<file path="config.mk">
export PLATFORM = asap7
export DESIGN_NAME = enigma_step_ctrl
export DESIGN_NICKNAME = d
export VERILOG_FILES = /design/src/rtl/enigma_step_ctrl.sv
export SDC_FILE = /design/constraint.sdc
export NUM_CORES = 1
export LEC_CHECK = 0
export ABC_AREA = 1
export BUFFER_PORTS_ARGS = -buffer_cell BUFx4_ASAP7_75t_R
export CORE_ASPECT_RATIO = 1.1
export CORE_MARGIN = 2
export CORE_UTILIZATION = 53
export CORNER = TC
export CTS_CLUSTER_DIAMETER = 20
export DETAILED_ROUTE_END_ITERATION = 16
export PLACE_DENSITY_LB_ADDON = 0.1
export SKIP_CTS_REPAIR_TIMING = 1
export SLEW_MARGIN = 0
export SYNTH_ARGS = -nofsm -noshare
export SYNTH_HDL_FRONTEND = slang
export SYNTH_SLANG_ARGS = --single-unit
export TNS_END_PERCENT = 30
</file>
<file path="constraint.sdc">
# times in ps, capacitances in fF
create_clock -name clk_i -period 462 [get_ports clk_i]
set_input_delay 0 -clock clk_i [delete_from_list [all_inputs] [get_ports clk_i]]
set_output_delay 0 -clock clk_i [all_outputs]
set_load 5 [all_outputs]
</file>
<file path="src/rtl/enigma_step_ctrl.sv">
// Character sequencer driving a 3-rotor chain: odometer stepping, path settle/sample, stream handshake.
// Optional feature macro DOUBLE_STEP_EN: middle rotor self-steps when its shadow position is NOTCH_POS.
module enigma_step_ctrl #(
    parameter int unsigned ALPHA         = 26,
    parameter int unsigned NOTCH_POS     = 16,
    parameter int unsigned SETTLE_CYCLES = 1
) (
    input  logic        clk_i,
    input  logic        reset_i,
    input  logic        cfg_valid_i,
    output logic        cfg_ready_o,
    input  logic [14:0] cfg_pos_i,
    input  logic        in_valid_i,
    output logic        in_ready_o,
    input  logic [4:0]  in_char_i,
    output logic        out_valid_o,
    input  logic        out_ready_i,
    output logic [4:0]  out_char_o,
    output logic        rot_load_o,
    output logic [14:0] rot_init_pos_o,
    output logic [2:0]  rot_en_o,
    input  logic [2:0]  notch_in_i,
    output logic [4:0]  path_char_out_o,
    input  logic [4:0]  path_char_ret_i
);

    localparam logic [4:0] AlphaC     = 5'(ALPHA);
    localparam logic [4:0] AlphaLast  = 5'(ALPHA - 1);
    localparam logic [4:0] NotchC     = 5'(NOTCH_POS);
    localparam logic [2:0] SettleLast = 3'(SETTLE_CYCLES - 1);

    typedef enum logic [2:0] {
        StIdle,
        StLoad,
        StStep0,
        StStep1,
        StStep2,
        StSettle,
        StOut
    } state_e;

    state_e      state_q, state_d;
    logic [4:0]  char_q, char_d;
    logic [4:0]  out_char_q, out_char_d;
    logic [14:0] init_pos_q, init_pos_d;
    logic [4:0]  pos1_q, pos1_d;
    logic [2:0]  settle_cnt_q, settle_cnt_d;

    logic [2:0]  rot_en;
    logic        rot_load;
    logic        out_valid;
    logic        cfg_ready;
    logic        in_ready;
    logic        pos1_at_notch;
    logic        self_step;

    assign pos1_at_notch = (pos1_q == NotchC);

`ifdef DOUBLE_STEP_EN
    assign self_step = pos1_at_notch;
`else
    // Shadow position is still tracked so the feature can be enabled without other changes.
    assign self_step = 1'b0;
    logic unused_pos1_at_notch;
    assign unused_pos1_at_notch = pos1_at_notch;
`endif

    // The last rotor's carry has nowhere to go.
    logic unused_notch2;
    assign unused_notch2 = notch_in_i[2];

    always_comb begin
        state_d      = state_q;
        char_d       = char_q;
        out_char_d   = out_char_q;
        init_pos_d   = init_pos_q;
        pos1_d       = pos1_q;
        settle_cnt_d = settle_cnt_q;
        rot_en       = 3'b000;
        rot_load     = 1'b0;
        out_valid    = 1'b0;
        cfg_ready    = 1'b0;
        in_ready     = 1'b0;

        unique case (state_q)
            StIdle: begin
                cfg_ready = 1'b1;
                in_ready  = ~cfg_valid_i;
                if (cfg_valid_i) begin
                    init_pos_d = cfg_pos_i;
                    pos1_d     = cfg_pos_i[9:5];
                    state_d    = StLoad;
                end else if (in_valid_i) begin
                    if (in_char_i < AlphaC) begin
                        char_d  = in_char_i;
                        state_d = StStep0;
                    end else begin
                        out_char_d = in_char_i;
                        state_d    = StOut;
                    end
                end
            end
            StLoad: begin
                rot_load = 1'b1;
                state_d  = StIdle;
            end
            StStep0: begin
                rot_en  = 3'b001;
                state_d = StStep1;
            end
            StStep1: begin
                rot_en[1] = notch_in_i[0] | self_step;
                state_d   = StStep2;
            end
            StStep2: begin
                rot_en[2]    = notch_in_i[1];
                settle_cnt_d = 3'd0;
                state_d      = StSettle;
            end
            StSettle: begin
                if (settle_cnt_q == SettleLast) begin
                    out_char_d = path_char_ret_i;
                    state_d    = StOut;
                end else begin
                    settle_cnt_d = settle_cnt_q + 3'd1;
                end
            end
            StOut: begin
                out_valid = 1'b1;
                if (out_ready_i) begin
                    state_d = StIdle;
                end
            end
            default: state_d = StIdle;
        endcase

        if (rot_en[1]) begin
            pos1_d = (pos1_q == AlphaLast) ? 5'd0 : pos1_q + 5'd1;
        end
    end

    always_ff @(posedge clk_i or posedge reset_i) begin
        if (reset_i) begin
            state_q      <= StIdle;
            char_q       <= 5'd0;
            out_char_q   <= 5'd0;
            init_pos_q   <= 15'd0;
            pos1_q       <= 5'd0;
            settle_cnt_q <= 3'd0;
        end else begin
            state_q      <= state_d;
            char_q       <= char_d;
            out_char_q   <= out_char_d;
            init_pos_q   <= init_pos_d;
            pos1_q       <= pos1_d;
            settle_cnt_q <= settle_cnt_d;
        end
    end

    assign cfg_ready_o     = cfg_ready;
    assign in_ready_o      = in_ready;
    assign out_valid_o     = out_valid;
    assign out_char_o      = out_char_q;
    assign rot_load_o      = rot_load;
    assign rot_init_pos_o  = init_pos_q;
    assign rot_en_o        = rot_en;
    // char_q only loads for in-alphabet characters, so pass-through never disturbs the path.
    assign path_char_out_o = char_q;

    a_rot_en_onehot: assert property (@(posedge clk_i) disable iff (reset_i) $onehot0(rot_en));
    a_out_hold: assert property (@(posedge clk_i) disable iff (reset_i)
        out_valid && !out_ready_i |=> out_valid && $stable(out_char_q));

endmodule
</file>
==> results of run 1 <==
## through the flow
stage	hold slack, ps	power [W]
2_1_floorplan	7.21	0.000375
3_3_place_gp	32.4	0.000457
3_5_place_dp	32.5	0.000459
4_1_cts	-29.2	0.000514
5_1_grt	3.42	0.000542
6_report	5.82	0.000523
## worst paths after layout
check	to	from	slack [ps]
setup / recovery	state_q[1]$_DFFE_PP0P_	state_q[1]$_DFFE_PP0P_	161
hold / removal	rot_init_pos_o[2]$_DFFE_PP0P_	cfg_pos_i[2]	6
setup reg to reg	state_q[1]$_DFFE_PP0P_	state_q[1]$_DFFE_PP0P_	161
hold reg to reg	path_char_out_o[2]$_DFFE_PP0P_	path_char_out_o[2]$_DFFE_PP0P_	57
max in group asynchronous	out_char_o[2]$_DFFE_PP0P_	reset_i	402
min in group asynchronous	rot_init_pos_o[13]$_DFFE_PP0P_	reset_i	18
## kinds of logic (layout without fill, tap and decap cells)
logic type / count (synthesis) / in the layout
AND/OR/NAND/NOR: 75 / 75
flip-flops: 31 / 31
AO/OA/AOI/OAI: 36 / 36
other: 1 / 31
buffers and inverters: 51 / 165
## state kept, by name, indices dropped and copies added, names as in the netlist
signal           cells
state_q              3
rot_init_pos_o      15
out_char_o           5
settle_cnt_q         3
path_char_out_o      5
## layout make-up
cell class,instances,share of cell area [%]
well taps,52,3.88
clock buffers,7,1.91
tie cells,31,3.47
inverters,44,5.12
flip-flops and latches,31,30.1
repair buffers,113,25.8
clock inverters,1,0.187
multi-input cells,111,29.5
## worst register-to-register path, stage delays in order (launching register included)
cell and delay [ps]:
DFFASRHQNx1 90, INVx2 31, NOR3x2 45, NOR2x2 47, INVx4 26, NOR2x1 16
OAI21x1 14, BUFx2 20
## routing by layer
layer,wire length [um],vias up
M1,-,840
M2,207,1077
M3,315,119
M4,57,38
M5,45,0
M6,0,0
M7,0,-
## cells in the final DEF, fill, tap and decap left out
| cell type | synthesis | routed |
|---|---|---|
| OAI21x1 | 18 | 18 |
| TIEHIx1 | 1 | 31 |
| NAND3x2 | 1 | 1 |
| NOR3x2 | 2 | 2 |
| BUFx4 | 0 | 63 |
| AO21x1 | 18 | 18 |
| AND2x2 | 6 | 6 |
| BUFx10 | 0 | 1 |
| NAND3x1 | 7 | 7 |
| OR3x1 | 1 | 1 |
| BUFx3 | 3 | 1 |
| NOR2x2 | 2 | 2 |
| DFFASRHQNx1 | 31 | 31 |
| NOR2x1 | 26 | 26 |
| AND4x1 | 1 | 1 |
| OR4x1 | 1 | 1 |
| BUFx2 | 3 | 54 |
| AND3x1 | 8 | 8 |
| INVx1 | 41 | 41 |
| INVx3 | 0 | 1 |
| INVx2 | 2 | 2 |
| BUFx8 | 0 | 1 |
| NAND2x1 | 20 | 20 |
| INVx4 | 1 | 1 |
## power breakdown
| group | internal (W) | total (W) | switching [W] |
|---|---|---|---|
| registers | 0.000125 | 0.000156 | 0.0000312 |
| logic | 0.000130 | 0.000311 | 0.000181 |
| clock network | 0.0000281 | 0.0000557 | 0.0000276 |
| total | 0.000283 | 0.000523 | 0.000240 |
==> key figures, run 1 <==
Floorplan
  – Io pins: 65
  – Die area: 121 um^2
  – Initial Util: 56.1%
  – Core area: 46.2 um^2
  – Row Count: 26
  – Chip Width: 10.7 um
  – Die Y: 11.3 um

Timing
  – Maximum clock rate: 3.32 GHz
  – Tightest Pin Transition: 258 ps
  – Final worst slack: 161 ps
  – Max-slew violation count: 0
  – Crit share post-route: 65.2%
  – Slew headroom: 19.4%
  – Unrepaired setup endpoints after global routing: false
  – Final TNS setup: 0 ps
  – Minimum clock period: 301 ps
  – Setup-failing EPs final: 0
  – Hold Vio Cnt, Final: 0
  – Clock skew: 4.26 ps

Finish
  – Fin cells: 390
  – Sequential Area: 11.8 um^2
  – Layout fillers: 208
  – Fin util: 84.4%
  – Area growth from synthesis to layout: 50.6%
  – Final instance area: 39.0 um^2
  – Area occupied by multi-input gates: 11.5 um^2
  – Fraction of layout cells with a size suffix above 1: 39.9%
  – Nets: 370
  – N_diodes: 0

CTS
  – Worst skew pair latency: 51 ps
  – Clock Path Buffers: 2
  – CTS Buf Count: 5
  – H-Tree Depth: 2
  – Clk slew on worst S/H paths: 30 ps
  – Clock Sinks: 31
  – CTS root buf: BUFx2
  – CTS tree: built

Hold path
  – Worst hold stages: 4
  – Min-Delay Path Class: in -> reg

GRT
  – Top Usage Layer GRT: M2
  – Total GRT Usage: 5.46%
  – GRT overflow: 0
  – Vias in the first global route: 1807
  – M2 Usage GRT: 10.7%
  – Grt M3 use: 10.0%
  – First-pass GRT wire length: 842 um
  – Grt M4 use: 3.34%
  – Pin count of the biggest net entering global routing: 32

Drt
  – Pre-antenna DRT Iters: 4
  – Detail Route Antenna Nets: 0
  – DR vias: 2074
  – Total Wirelength: 625 um
  – Initial drt markers: 30
  – Residual DRC: 0
  – Vias per Instance: 5.32
  – WL/cell: 1.60 um

Logic synthesis
  – Syn avg cell area: 0.134 um^2
  – XOR/XNOR Fraction of Synth Area: 0%
  – Synth Cell Area: 25.9 um^2
  – Compound-Gate Fraction of Synth Area: 14.2%
  – Async S/R FF share, synth: 100%
  – Sequential area share after synthesis: 45.3%
  – Main synth FF type: DFFASRHQNx1
  – Synth top area share: 45.3%
  – Largest family of logic cells by synthesized area: simple AND/OR/NAND/NOR gates
  – Adder-cell share of the synthesized area: 0%
  – Post-synth top cells: INVx1 (41), DFFASRHQNx1 (31), NOR2x1 (26)
  – Yosys warnings: 1
  – Simple-gate portion of the synthesized area: 30.2%
  – Synth cell types: 21
  – Synthesized flop and latch total: 31
  – Gate Count Post-Synth: 194
  – Cell taking the most area after synthesis: DFFASRHQNx1
  – Most frequent cell after synthesis: INVx1
  – Top cells by area, synth: DFFASRHQNx1 (45%), NOR2x1 (8.8%), OAI21x1 (8.1%)

Setup path
  – Setup CP Type: reg -> reg
  – Worst Path Buf+Inv: 3
  – CP max-delay cell: DFFASRHQNx1
  – CP Cell Sequence: INVx2, NOR3x2, NOR2x2, INVx4, NOR2x1, OAI21x1, BUFx2
  – FF-to-FF path depth: 7
  – Slowest cell delay on critical path: 90 ps
  – Number of cells on the critical path: 7
  – CP top delay family: simple AND/OR/NAND/NOR gates
  – Startpoint types: flip-flop
  – CP Capture Type: flip-flop
  – Crit-path max FO: 14
  – CP required: 500 ps
  – Data arrival time of the worst path: 339 ps

Power and ir drop
  – Leak: 28.4 nW
  – Max VDD drop: 2.63 mV
  – Power per cell area: 13400 nW/um^2

Place
  – DP Cell Count: 333
  – Pre-CTS setup slack: 173 ps
  – Area after DPL: 34.6 um^2
  – Gp weighted congestion: 0.531
  – DP HPWL: 428 um
  – # port buffers: 63

Status
  – Run status: finished clean

Run
  – Max-Cap Viols: 0
(Power assumes the default switching activity.)
==> run 2: changes to the inputs <==
ABC_AREA = 0   (was 1)
CORE_UTILIZATION = 46   (was 53)
clock period = 270 ps   (was 462 ps; I/O delays follow)
==> run 2 against run 1 <==
Die area grew 3.3%. Synthesized area shrank 8.7%. Global-route usage is essentially flat. Highest routed layer unchanged. Register-to-register slack lost 150 ps. Sequential share of layout area grew 1.4 points. Largest cell class unchanged. Power grew 76%. Critical path depth shrank 1. Clock power grew 64%.
==> key figures, run 2 <==
Status
  – Run status: finished clean (unchanged)

Setup path
  – Startpoint types: flip-flop (unchanged)
  – FF-to-FF path depth: 6 (was 7)
  – Worst Path Buf+Inv: 2 (was 3)
  – Data arrival time of the worst path: 288 ps (was 339 ps)
  – CP max-delay cell: DFFASRHQNx1 (unchanged)
  – CP top delay family: flip-flops (was simple AND/OR/NAND/NOR gates)
  – Slowest cell delay on critical path: 78 ps (was 90 ps)
  – FF-to-FF Start: state_q[2]$_DFFE_PP0P_ (was state_q[1]$_DFFE_PP0P_)
  – Setup CP Type: reg -> reg (unchanged)
  – Crit-path max FO: 10 (was 14)
  – CP Capture Type: flip-flop (unchanged)
  – Worst r2r dst: out_char_o[3]$_DFFE_PP0P_ (was state_q[1]$_DFFE_PP0P_)
  – Number of cells on the critical path: 6 (was 7)
  – CP required: 303 ps (was 500 ps)
  – Flop2flop setup slack: 15 ps (was 161 ps)
  – CP Cell Sequence: BUFx3, OR3x1, AO221x1, BUFx6f, NAND2x1, OA21x2 (was INVx2, NOR3x2, NOR2x2, INVx4, NOR2x1, OAI21x1, BUFx2)

GRT
  – Total GRT Usage: 5.42% (was 5.46%)
  – GRT overflow: 0 (unchanged)
  – Pin count of the biggest net entering global routing: 19 (was 32)
  – Vias in the first global route: 1794 (was 1807)
  – First-pass GRT wire length: 880 um (was 842 um)

Timing
  – Minimum clock period: 255 ps (was 301 ps)
  – Final TNS setup: 0 ps (unchanged)
  – Clock skew: 3.45 ps (was 4.26 ps)
  – Max-slew violation count: 0 (unchanged)
  – Crit share post-route: 94.5% (was 65.2%)
  – Maximum clock rate: 3.92 GHz (was 3.32 GHz)
  – Unrepaired setup endpoints after global routing: false (unchanged)
  – Setup-failing EPs final: 0 (unchanged)
  – Hold Vio Cnt, Final: 0 (unchanged)
  – Tightest Pin Transition: 127 ps (was 258 ps)
  – Min Hold Slack: 8.10 ps (was 5.82 ps)
  – Slew headroom: 60.4% (was 19.4%)

Logic synthesis
  – Largest family of logic cells by synthesized area: compound AO/OA/AOI/OAI gates (was simple AND/OR/NAND/NOR gates)
  – Compound-Gate Fraction of Synth Area: 24.1% (was 14.2%)
  – Simple-gate portion of the synthesized area: 15.5% (was 30.2%)
  – Synth Cell Area: 23.7 um^2 (was 25.9 um^2)
  – Adder-cell share of the synthesized area: 0% (unchanged)
  – Async S/R FF share, synth: 100% (unchanged)
  – Most frequent cell after synthesis: DFFASRHQNx1 (was INVx1)
  – Main synth FF type: DFFASRHQNx1 (unchanged)
  – XOR/XNOR Fraction of Synth Area: 0% (unchanged)
  – Sequential area share after synthesis: 49.7% (was 45.3%)
  – Synthesized flop and latch total: 31 (unchanged)
  – Top cells by area, synth: DFFASRHQNx1 (50%), OA21x2 (13%), AO21x1 (7.8%) (was DFFASRHQNx1 (45%), NOR2x1 (8.8%), OAI21x1 (8.1%))
  – Synth cell types: 24 (was 21)
  – Synth top area share: 49.7% (was 45.3%)
  – Yosys warnings: 1 (unchanged)
  – Gate Count Post-Synth: 171 (was 194)
  – Syn avg cell area: 0.138 um^2 (was 0.134 um^2)
  – Cell taking the most area after synthesis: DFFASRHQNx1 (unchanged)
  – Post-synth top cells: DFFASRHQNx1 (31), INVx1 (29), OA21x2 (29) (was INVx1 (41), DFFASRHQNx1 (31), NOR2x1 (26))

Power and ir drop
  – Max VDD drop: 4.97 mV (was 2.63 mV)
  – Power per cell area: 24600 nW/um^2 (was 13400 nW/um^2)
  – Pwr Total: 0.000921 W (was 0.000523 W)
  – Leak: 29.5 nW (was 28.4 nW)

CTS
  – CTS Buf Count: 5 (unchanged)
  – CTS root buf: BUFx2 (unchanged)
  – H-Tree Depth: 2 (unchanged)
  – Worst skew pair latency: 49 ps (was 51 ps)
  – CTS tree: built (unchanged)
  – Clock Path Buffers: 2 (unchanged)
  – Clk slew on worst S/H paths: 28 ps (was 30 ps)
  – Clock Sinks: 31 (unchanged)

Hold path
  – HP Start: cfg_valid_i (was cfg_pos_i[2])
  – Min-Delay Path Class: in -> reg (unchanged)
  – Worst hold stages: 3 (was 4)
  – Hold EP: rot_init_pos_o[12]$_DFFE_PP0P_ (was rot_init_pos_o[2]$_DFFE_PP0P_)

Floorplan
  – Initial Util: 48.1% (was 56.1%)
  – Row Count: 27 (was 26)
  – Core area: 49.2 um^2 (was 46.2 um^2)
  – Io pins: 65 (unchanged)
  – Die Y: 11.5 um (was 11.3 um)
  – Die area: 125 um^2 (was 121 um^2)
  – Chip Width: 10.8 um (was 10.7 um)

Finish
  – Fraction of layout cells with a size suffix above 1: 53.1% (was 39.9%)
  – Layout fillers: 255 (was 208)
  – N_diodes: 0 (unchanged)
  – Area growth from synthesis to layout: 57.9% (was 50.6%)
  – Fin util: 75.9% (was 84.4%)
  – Sequential Area: 11.8 um^2 (unchanged)
  – Largest register FFs: 15 (unchanged)
  – Commonest non-fill, non-tap cell in the layout: BUFx4 (unchanged)
  – Nets: 353 (was 370)
  – Area occupied by multi-input gates: 9.39 um^2 (was 11.5 um^2)
  – Most frequent cells in the layout: BUFx4 (63), BUFx2 (49), DFFASRHQNx1 (31), TIEHIx1 (31) (was BUFx4 (63), BUFx2 (54), INVx1 (41), DFFASRHQNx1 (31), TIEHIx1 (31))

Run
  – Max-Cap Viols: 0 (unchanged)

Place
  – Gp weighted congestion: 0.526 (was 0.531)
  – # port buffers: 63 (unchanged)
  – DP HPWL: 441 um (was 428 um)

Drt
  – Initial drt markers: 87 (was 30)
  – Detail Route Antenna Nets: 0 (unchanged)
  – Residual DRC: 0 (unchanged)
  – Pre-antenna DRT Iters: 4 (unchanged)
  – Vias per Instance: 5.58 (was 5.32)
  – WL/cell: 1.61 um (was 1.60 um)
  – DR vias: 2088 (was 2074)
  – Total Wirelength: 602 um (was 625 um)
run 2: tightest hold or removal path, cell delays in order:
cell and delay (ps):
BUFx4 33, AO21x1 26, OA21x2 16
run 2: final cells by class:
type / instances / area share, %
Clock buffer: 7 / 1.99
Tie cell: 31 / 3.63
Sequential cell: 31 / 31.5
Inverter: 33 / 4.18
Tap cell: 54 / 4.22
Multi-Input combinational cell: 97 / 25.1
Timing Repair Buffer: 121 / 29.4
run 2: cells by family (layout without fill, tap and decap cells):
logic type,Yosys count,count (layout)
other,1,31
buffers and inverters,42,161
DFF,31,31
AOI/OAI and AO/OA,57,57
and+or+nand+nor,40,40
run 2: how the worst max path moves through the flow:
stage | start | slack [ps] | endpoint
floorplan | state_q[0]$_DFFE_PP0P_ | 8 | out_char_o[0]$_DFFE_PP0P_
global placement | state_q[2]$_DFFE_PP0P_ | 15 | path_char_out_o[4]$_DFFE_PP0P_
detailed placement | state_q[2]$_DFFE_PP0P_ | 11 | path_char_out_o[0]$_DFFE_PP0P_
CTS | state_q[2]$_DFFE_PP0P_ | -2 | cfg_ready_o
global route | state_q[2]$_DFFE_PP0P_ | 5 | cfg_ready_o
finish | state_q[2]$_DFFE_PP0P_ | 15 | out_char_o[3]$_DFFE_PP0P_
run 2: metrics by stage:
step / setup slack, ps / std cells / area, um^2
floorplan: 8.22 / 201 / 25.0
global placement: 15.4 / 321 / 33.1
detailed placement: 11.4 / 321 / 33.1
CTS: -2.05 / 328 / 33.9
global route: 4.74 / 374 / 37.4
finish: 14.9 / 374 / 37.4
run 2: layer usage:
layer | vias to the layer above | wire length (um) | GRT usage [%]
M4 | 39 | 61 | 2.73
M3 | 119 | 286 | 10.3
M1 | 823 | - | -
M5 | 0 | 45 | 2.75
M6 | 0 | 0 | 0
M2 | 1107 | 210 | 10.9
M7 | - | 0 | 0
run 2: report_power, final:
group	total (W)	switching [W]	internal, W
combinational	0.000574	0.000289	0.000285
clock	0.0000914	0.0000447	0.0000467
sequential	0.000255	0.0000316	0.000224
total	0.000921	0.000365	0.000555
==> run 3: changes to the inputs <==
GPL_TIMING_DRIVEN = 0   (was not set)
SKIP_LAST_GASP = 1   (was not set)
==> run 3 against run 2 <==
Global-route usage fell by 0.25 points. Clock-buffer cell count did not move. Flip-flop and latch count did not move. Clock power rose by 4.4%. Core utilization rose by 0.15 points. Combinational power rose by 3%. Non-clock buffer count fell by 1. Largest cell class unchanged. Largest power group unchanged.
==> key figures, run 3 (synthesized netlist as in run 2, its figures left out) <==
Power and ir drop
  – Pwr Total: 0.000938 W (was 0.000921 W)
  – Max VDD drop: 4.51 mV (was 4.97 mV)
  – Power per cell area: 25100 nW/um^2 (was 24600 nW/um^2)
  – Leak: 29.4 nW (was 29.5 nW)

Setup path
  – Startpoint types: flip-flop (unchanged)
  – CP dominant cell by count: BUFx6f
  – CP required: 303 ps (about the same)
  – Setup CP Type: reg -> reg (unchanged)
  – CP top delay family: flip-flops (unchanged)
  – Crit-path max FO: 10 (unchanged)
  – CP Capture Type: flip-flop (unchanged)
  – FF-to-FF Start: state_q[0]$_DFFE_PP0P_ (was state_q[2]$_DFFE_PP0P_)
  – Worst r2r dst: out_char_o[2]$_DFFE_PP0P_ (was out_char_o[3]$_DFFE_PP0P_)
  – FF-to-FF path depth: 7 (was 6)
  – CP max-delay cell: DFFASRHQNx1 (unchanged)
  – Slowest cell delay on critical path: 63 ps (was 78 ps)
  – Worst Path Buf+Inv: 3 (was 2)
  – CP Cell Sequence: BUFx6f, INVx3, OR4x1, AO221x1, BUFx6f, NAND2x1, OA21x2 (was BUFx3, OR3x1, AO221x1, BUFx6f, NAND2x1, OA21x2)
  – Flop2flop setup slack: 5 ps (was 15 ps)
  – Data arrival time of the worst path: 298 ps (was 288 ps)

Drt
  – Pre-antenna DRT Iters: 4 (unchanged)
  – Initial drt markers: 20 (was 87)
  – Total Wirelength: 599 um (was 602 um)
  – WL/cell: 1.60 um (was 1.61 um)
  – DR vias: 2049 (was 2088)
  – Residual DRC: 0 (unchanged)
  – Detail Route Antenna Nets: 0 (unchanged)
  – Vias per Instance: 5.48 (was 5.58)

Timing
  – Crit share post-route: 98.0% (was 94.5%)
  – Tightest Pin Transition: 263 ps (was 127 ps)
  – Clock skew: 4.48 ps (was 3.45 ps)
  – Minimum clock period: 265 ps (was 255 ps)
  – Slew headroom: 17.9% (was 60.4%)
  – Unrepaired setup endpoints after global routing: true (was false)
  – Final TNS setup: 0 ps (unchanged)
  – Max-slew violation count: 0 (unchanged)
  – Setup-failing EPs final: 0 (unchanged)
  – Maximum clock rate: 3.78 GHz (was 3.92 GHz)
  – Hold Vio Cnt, Final: 0 (unchanged)

Finish
  – Commonest non-fill, non-tap cell in the layout: BUFx4 (unchanged)
  – N_diodes: 0 (unchanged)
  – Fin util: 76.1% (was 75.9%)
  – Layout fillers: 268 (was 255)
  – Fraction of layout cells with a size suffix above 1: 52.5% (was 53.1%)
  – Area growth from synthesis to layout: 58.2% (was 57.9%)
  – Largest register FFs: 15 (unchanged)
  – Nets: 352 (was 353)
  – Most frequent cells in the layout: BUFx4 (62), BUFx2 (55), DFFASRHQNx1 (31), TIEHIx1 (31) (was BUFx4 (63), BUFx2 (49), DFFASRHQNx1 (31), TIEHIx1 (31))

CTS
  – Worst skew pair latency: 50 ps (was 49 ps)
  – CTS root buf: BUFx2 (unchanged)
  – CTS tree: built (unchanged)
  – Clk slew on worst S/H paths: 31 ps (was 28 ps)
  – H-Tree Depth: 2 (unchanged)
  – CTS Buf Count: 5 (unchanged)
  – Clock Sinks: 31 (unchanged)
  – Clock Path Buffers: 2 (unchanged)

Floorplan
  – Die area: 125 um^2 (unchanged)
  – Core area: 49.2 um^2 (unchanged)
  – Io pins: 65 (unchanged)
  – Chip Width: 10.8 um (unchanged)
  – Die Y: 11.5 um (unchanged)
  – Initial Util: 48.1% (unchanged)
  – Row Count: 27 (unchanged)

Place
  – DP HPWL: 425 um (was 441 um)
  – # port buffers: 62 (was 63)
  – Gp weighted congestion: 0.528 (was 0.526)

Hold path
  – Worst hold stages: 4 (was 3)
  – Hold EP: rot_init_pos_o[10]$_DFFE_PP0P_ (was rot_init_pos_o[12]$_DFFE_PP0P_)
  – Min-Delay Path Class: in -> reg (unchanged)
  – HP Start: cfg_pos_i[10] (was cfg_valid_i)

GRT
  – First-pass GRT wire length: 848 um (was 880 um)
  – GRT overflow: 0 (unchanged)
  – Total GRT Usage: 5.17% (was 5.42%)
  – Vias in the first global route: 1719 (was 1794)
  – Pin count of the biggest net entering global routing: 32 (was 19)

Run
  – Max-Cap Viols: 0 (unchanged)

Status
  – Run status: finished clean (unchanged)
==> run 3: cell type report <==
class | instances | area, um^2 | share of cell area [%]
tie cells | 31 | 1.36 | 3.62
clock buffers | 7 | 0.744 | 1.99
flip-flops and latches | 31 | 11.8 | 31.4
inverters | 33 | 1.57 | 4.21
clock inverters | 1 | 0.0729 | 0.195
well taps | 54 | 1.57 | 4.21
plain buffers | 9 | 1.01 | 2.69
repair buffers | 111 | 9.99 | 26.7
multi-input cells | 97 | 9.36 | 25.0
==> run 3: report_power, final <==
group | leakage (nW) | internal, W | switching (W)
sequential | 5.64 | 0.000224 | 0.0000277
combinational | 22.8 | 0.000294 | 0.000297
clock | 0.964 | 0.0000481 | 0.0000473
total | 29.4 | 0.000566 | 0.000372
==> run 3: per-stage QoR <==
step / instance area, um^2 / setup WS [ps] / hold slack, ps / instances
2_1_floorplan: 25.0 / 8.22 / 10.7 / 201
3_3_place_gp: 32.9 / -8.15 / 34.6 / 317
3_5_place_dp: 32.9 / -8.92 / 34.8 / 317
4_1_cts: 33.7 / -17.3 / -28.2 / 325
5_1_grt: 37.4 / -1.26 / 5.70 / 374
6_report: 37.4 / 5.37 / 8.64 / 374
==> run 3: how the worst max path moves through the flow <==
stage / startpoint / end / cells after the start
after floorplan: state_q[0]$_DFFE_PP0P_ / out_char_o[0]$_DFFE_PP0P_ / 6
after global placement: state_q[0]$_DFFE_PP0P_ / out_char_o[1]$_DFFE_PP0P_ / 6
after detailed placement: state_q[0]$_DFFE_PP0P_ / out_char_o[2]$_DFFE_PP0P_ / 6
after CTS: state_q[0]$_DFFE_PP0P_ / out_char_o[2]$_DFFE_PP0P_ / 6
after global routing: state_q[0]$_DFFE_PP0P_ / out_char_o[2]$_DFFE_PP0P_ / 7
final: state_q[0]$_DFFE_PP0P_ / out_char_o[2]$_DFFE_PP0P_ / 7
==> run 3: worst register-to-register path, stage by stage (launching register included) <==
cell	delay, ps
DFFASRHQNx1	63
BUFx6f	23
INVx3	13
OR4x1	51
AO221x1	38
BUFx6f	23
NAND2x1	13
OA21x2	23
==> run 3: routing by layer <==
layer | wire [um] | part of all wire [%] | track usage, % | up-vias
M1 | - | - | - | 822
M2 | 214 | 36 | 10.4 | 1079
M3 | 287 | 48 | 9.22 | 106
M4 | 52 | 8.7 | 2.66 | 42
M5 | 45 | 7.5 | 3.30 | 0
M6 | 0 | 0 | 0 | 0
M7 | 0 | 0 | 0 | -
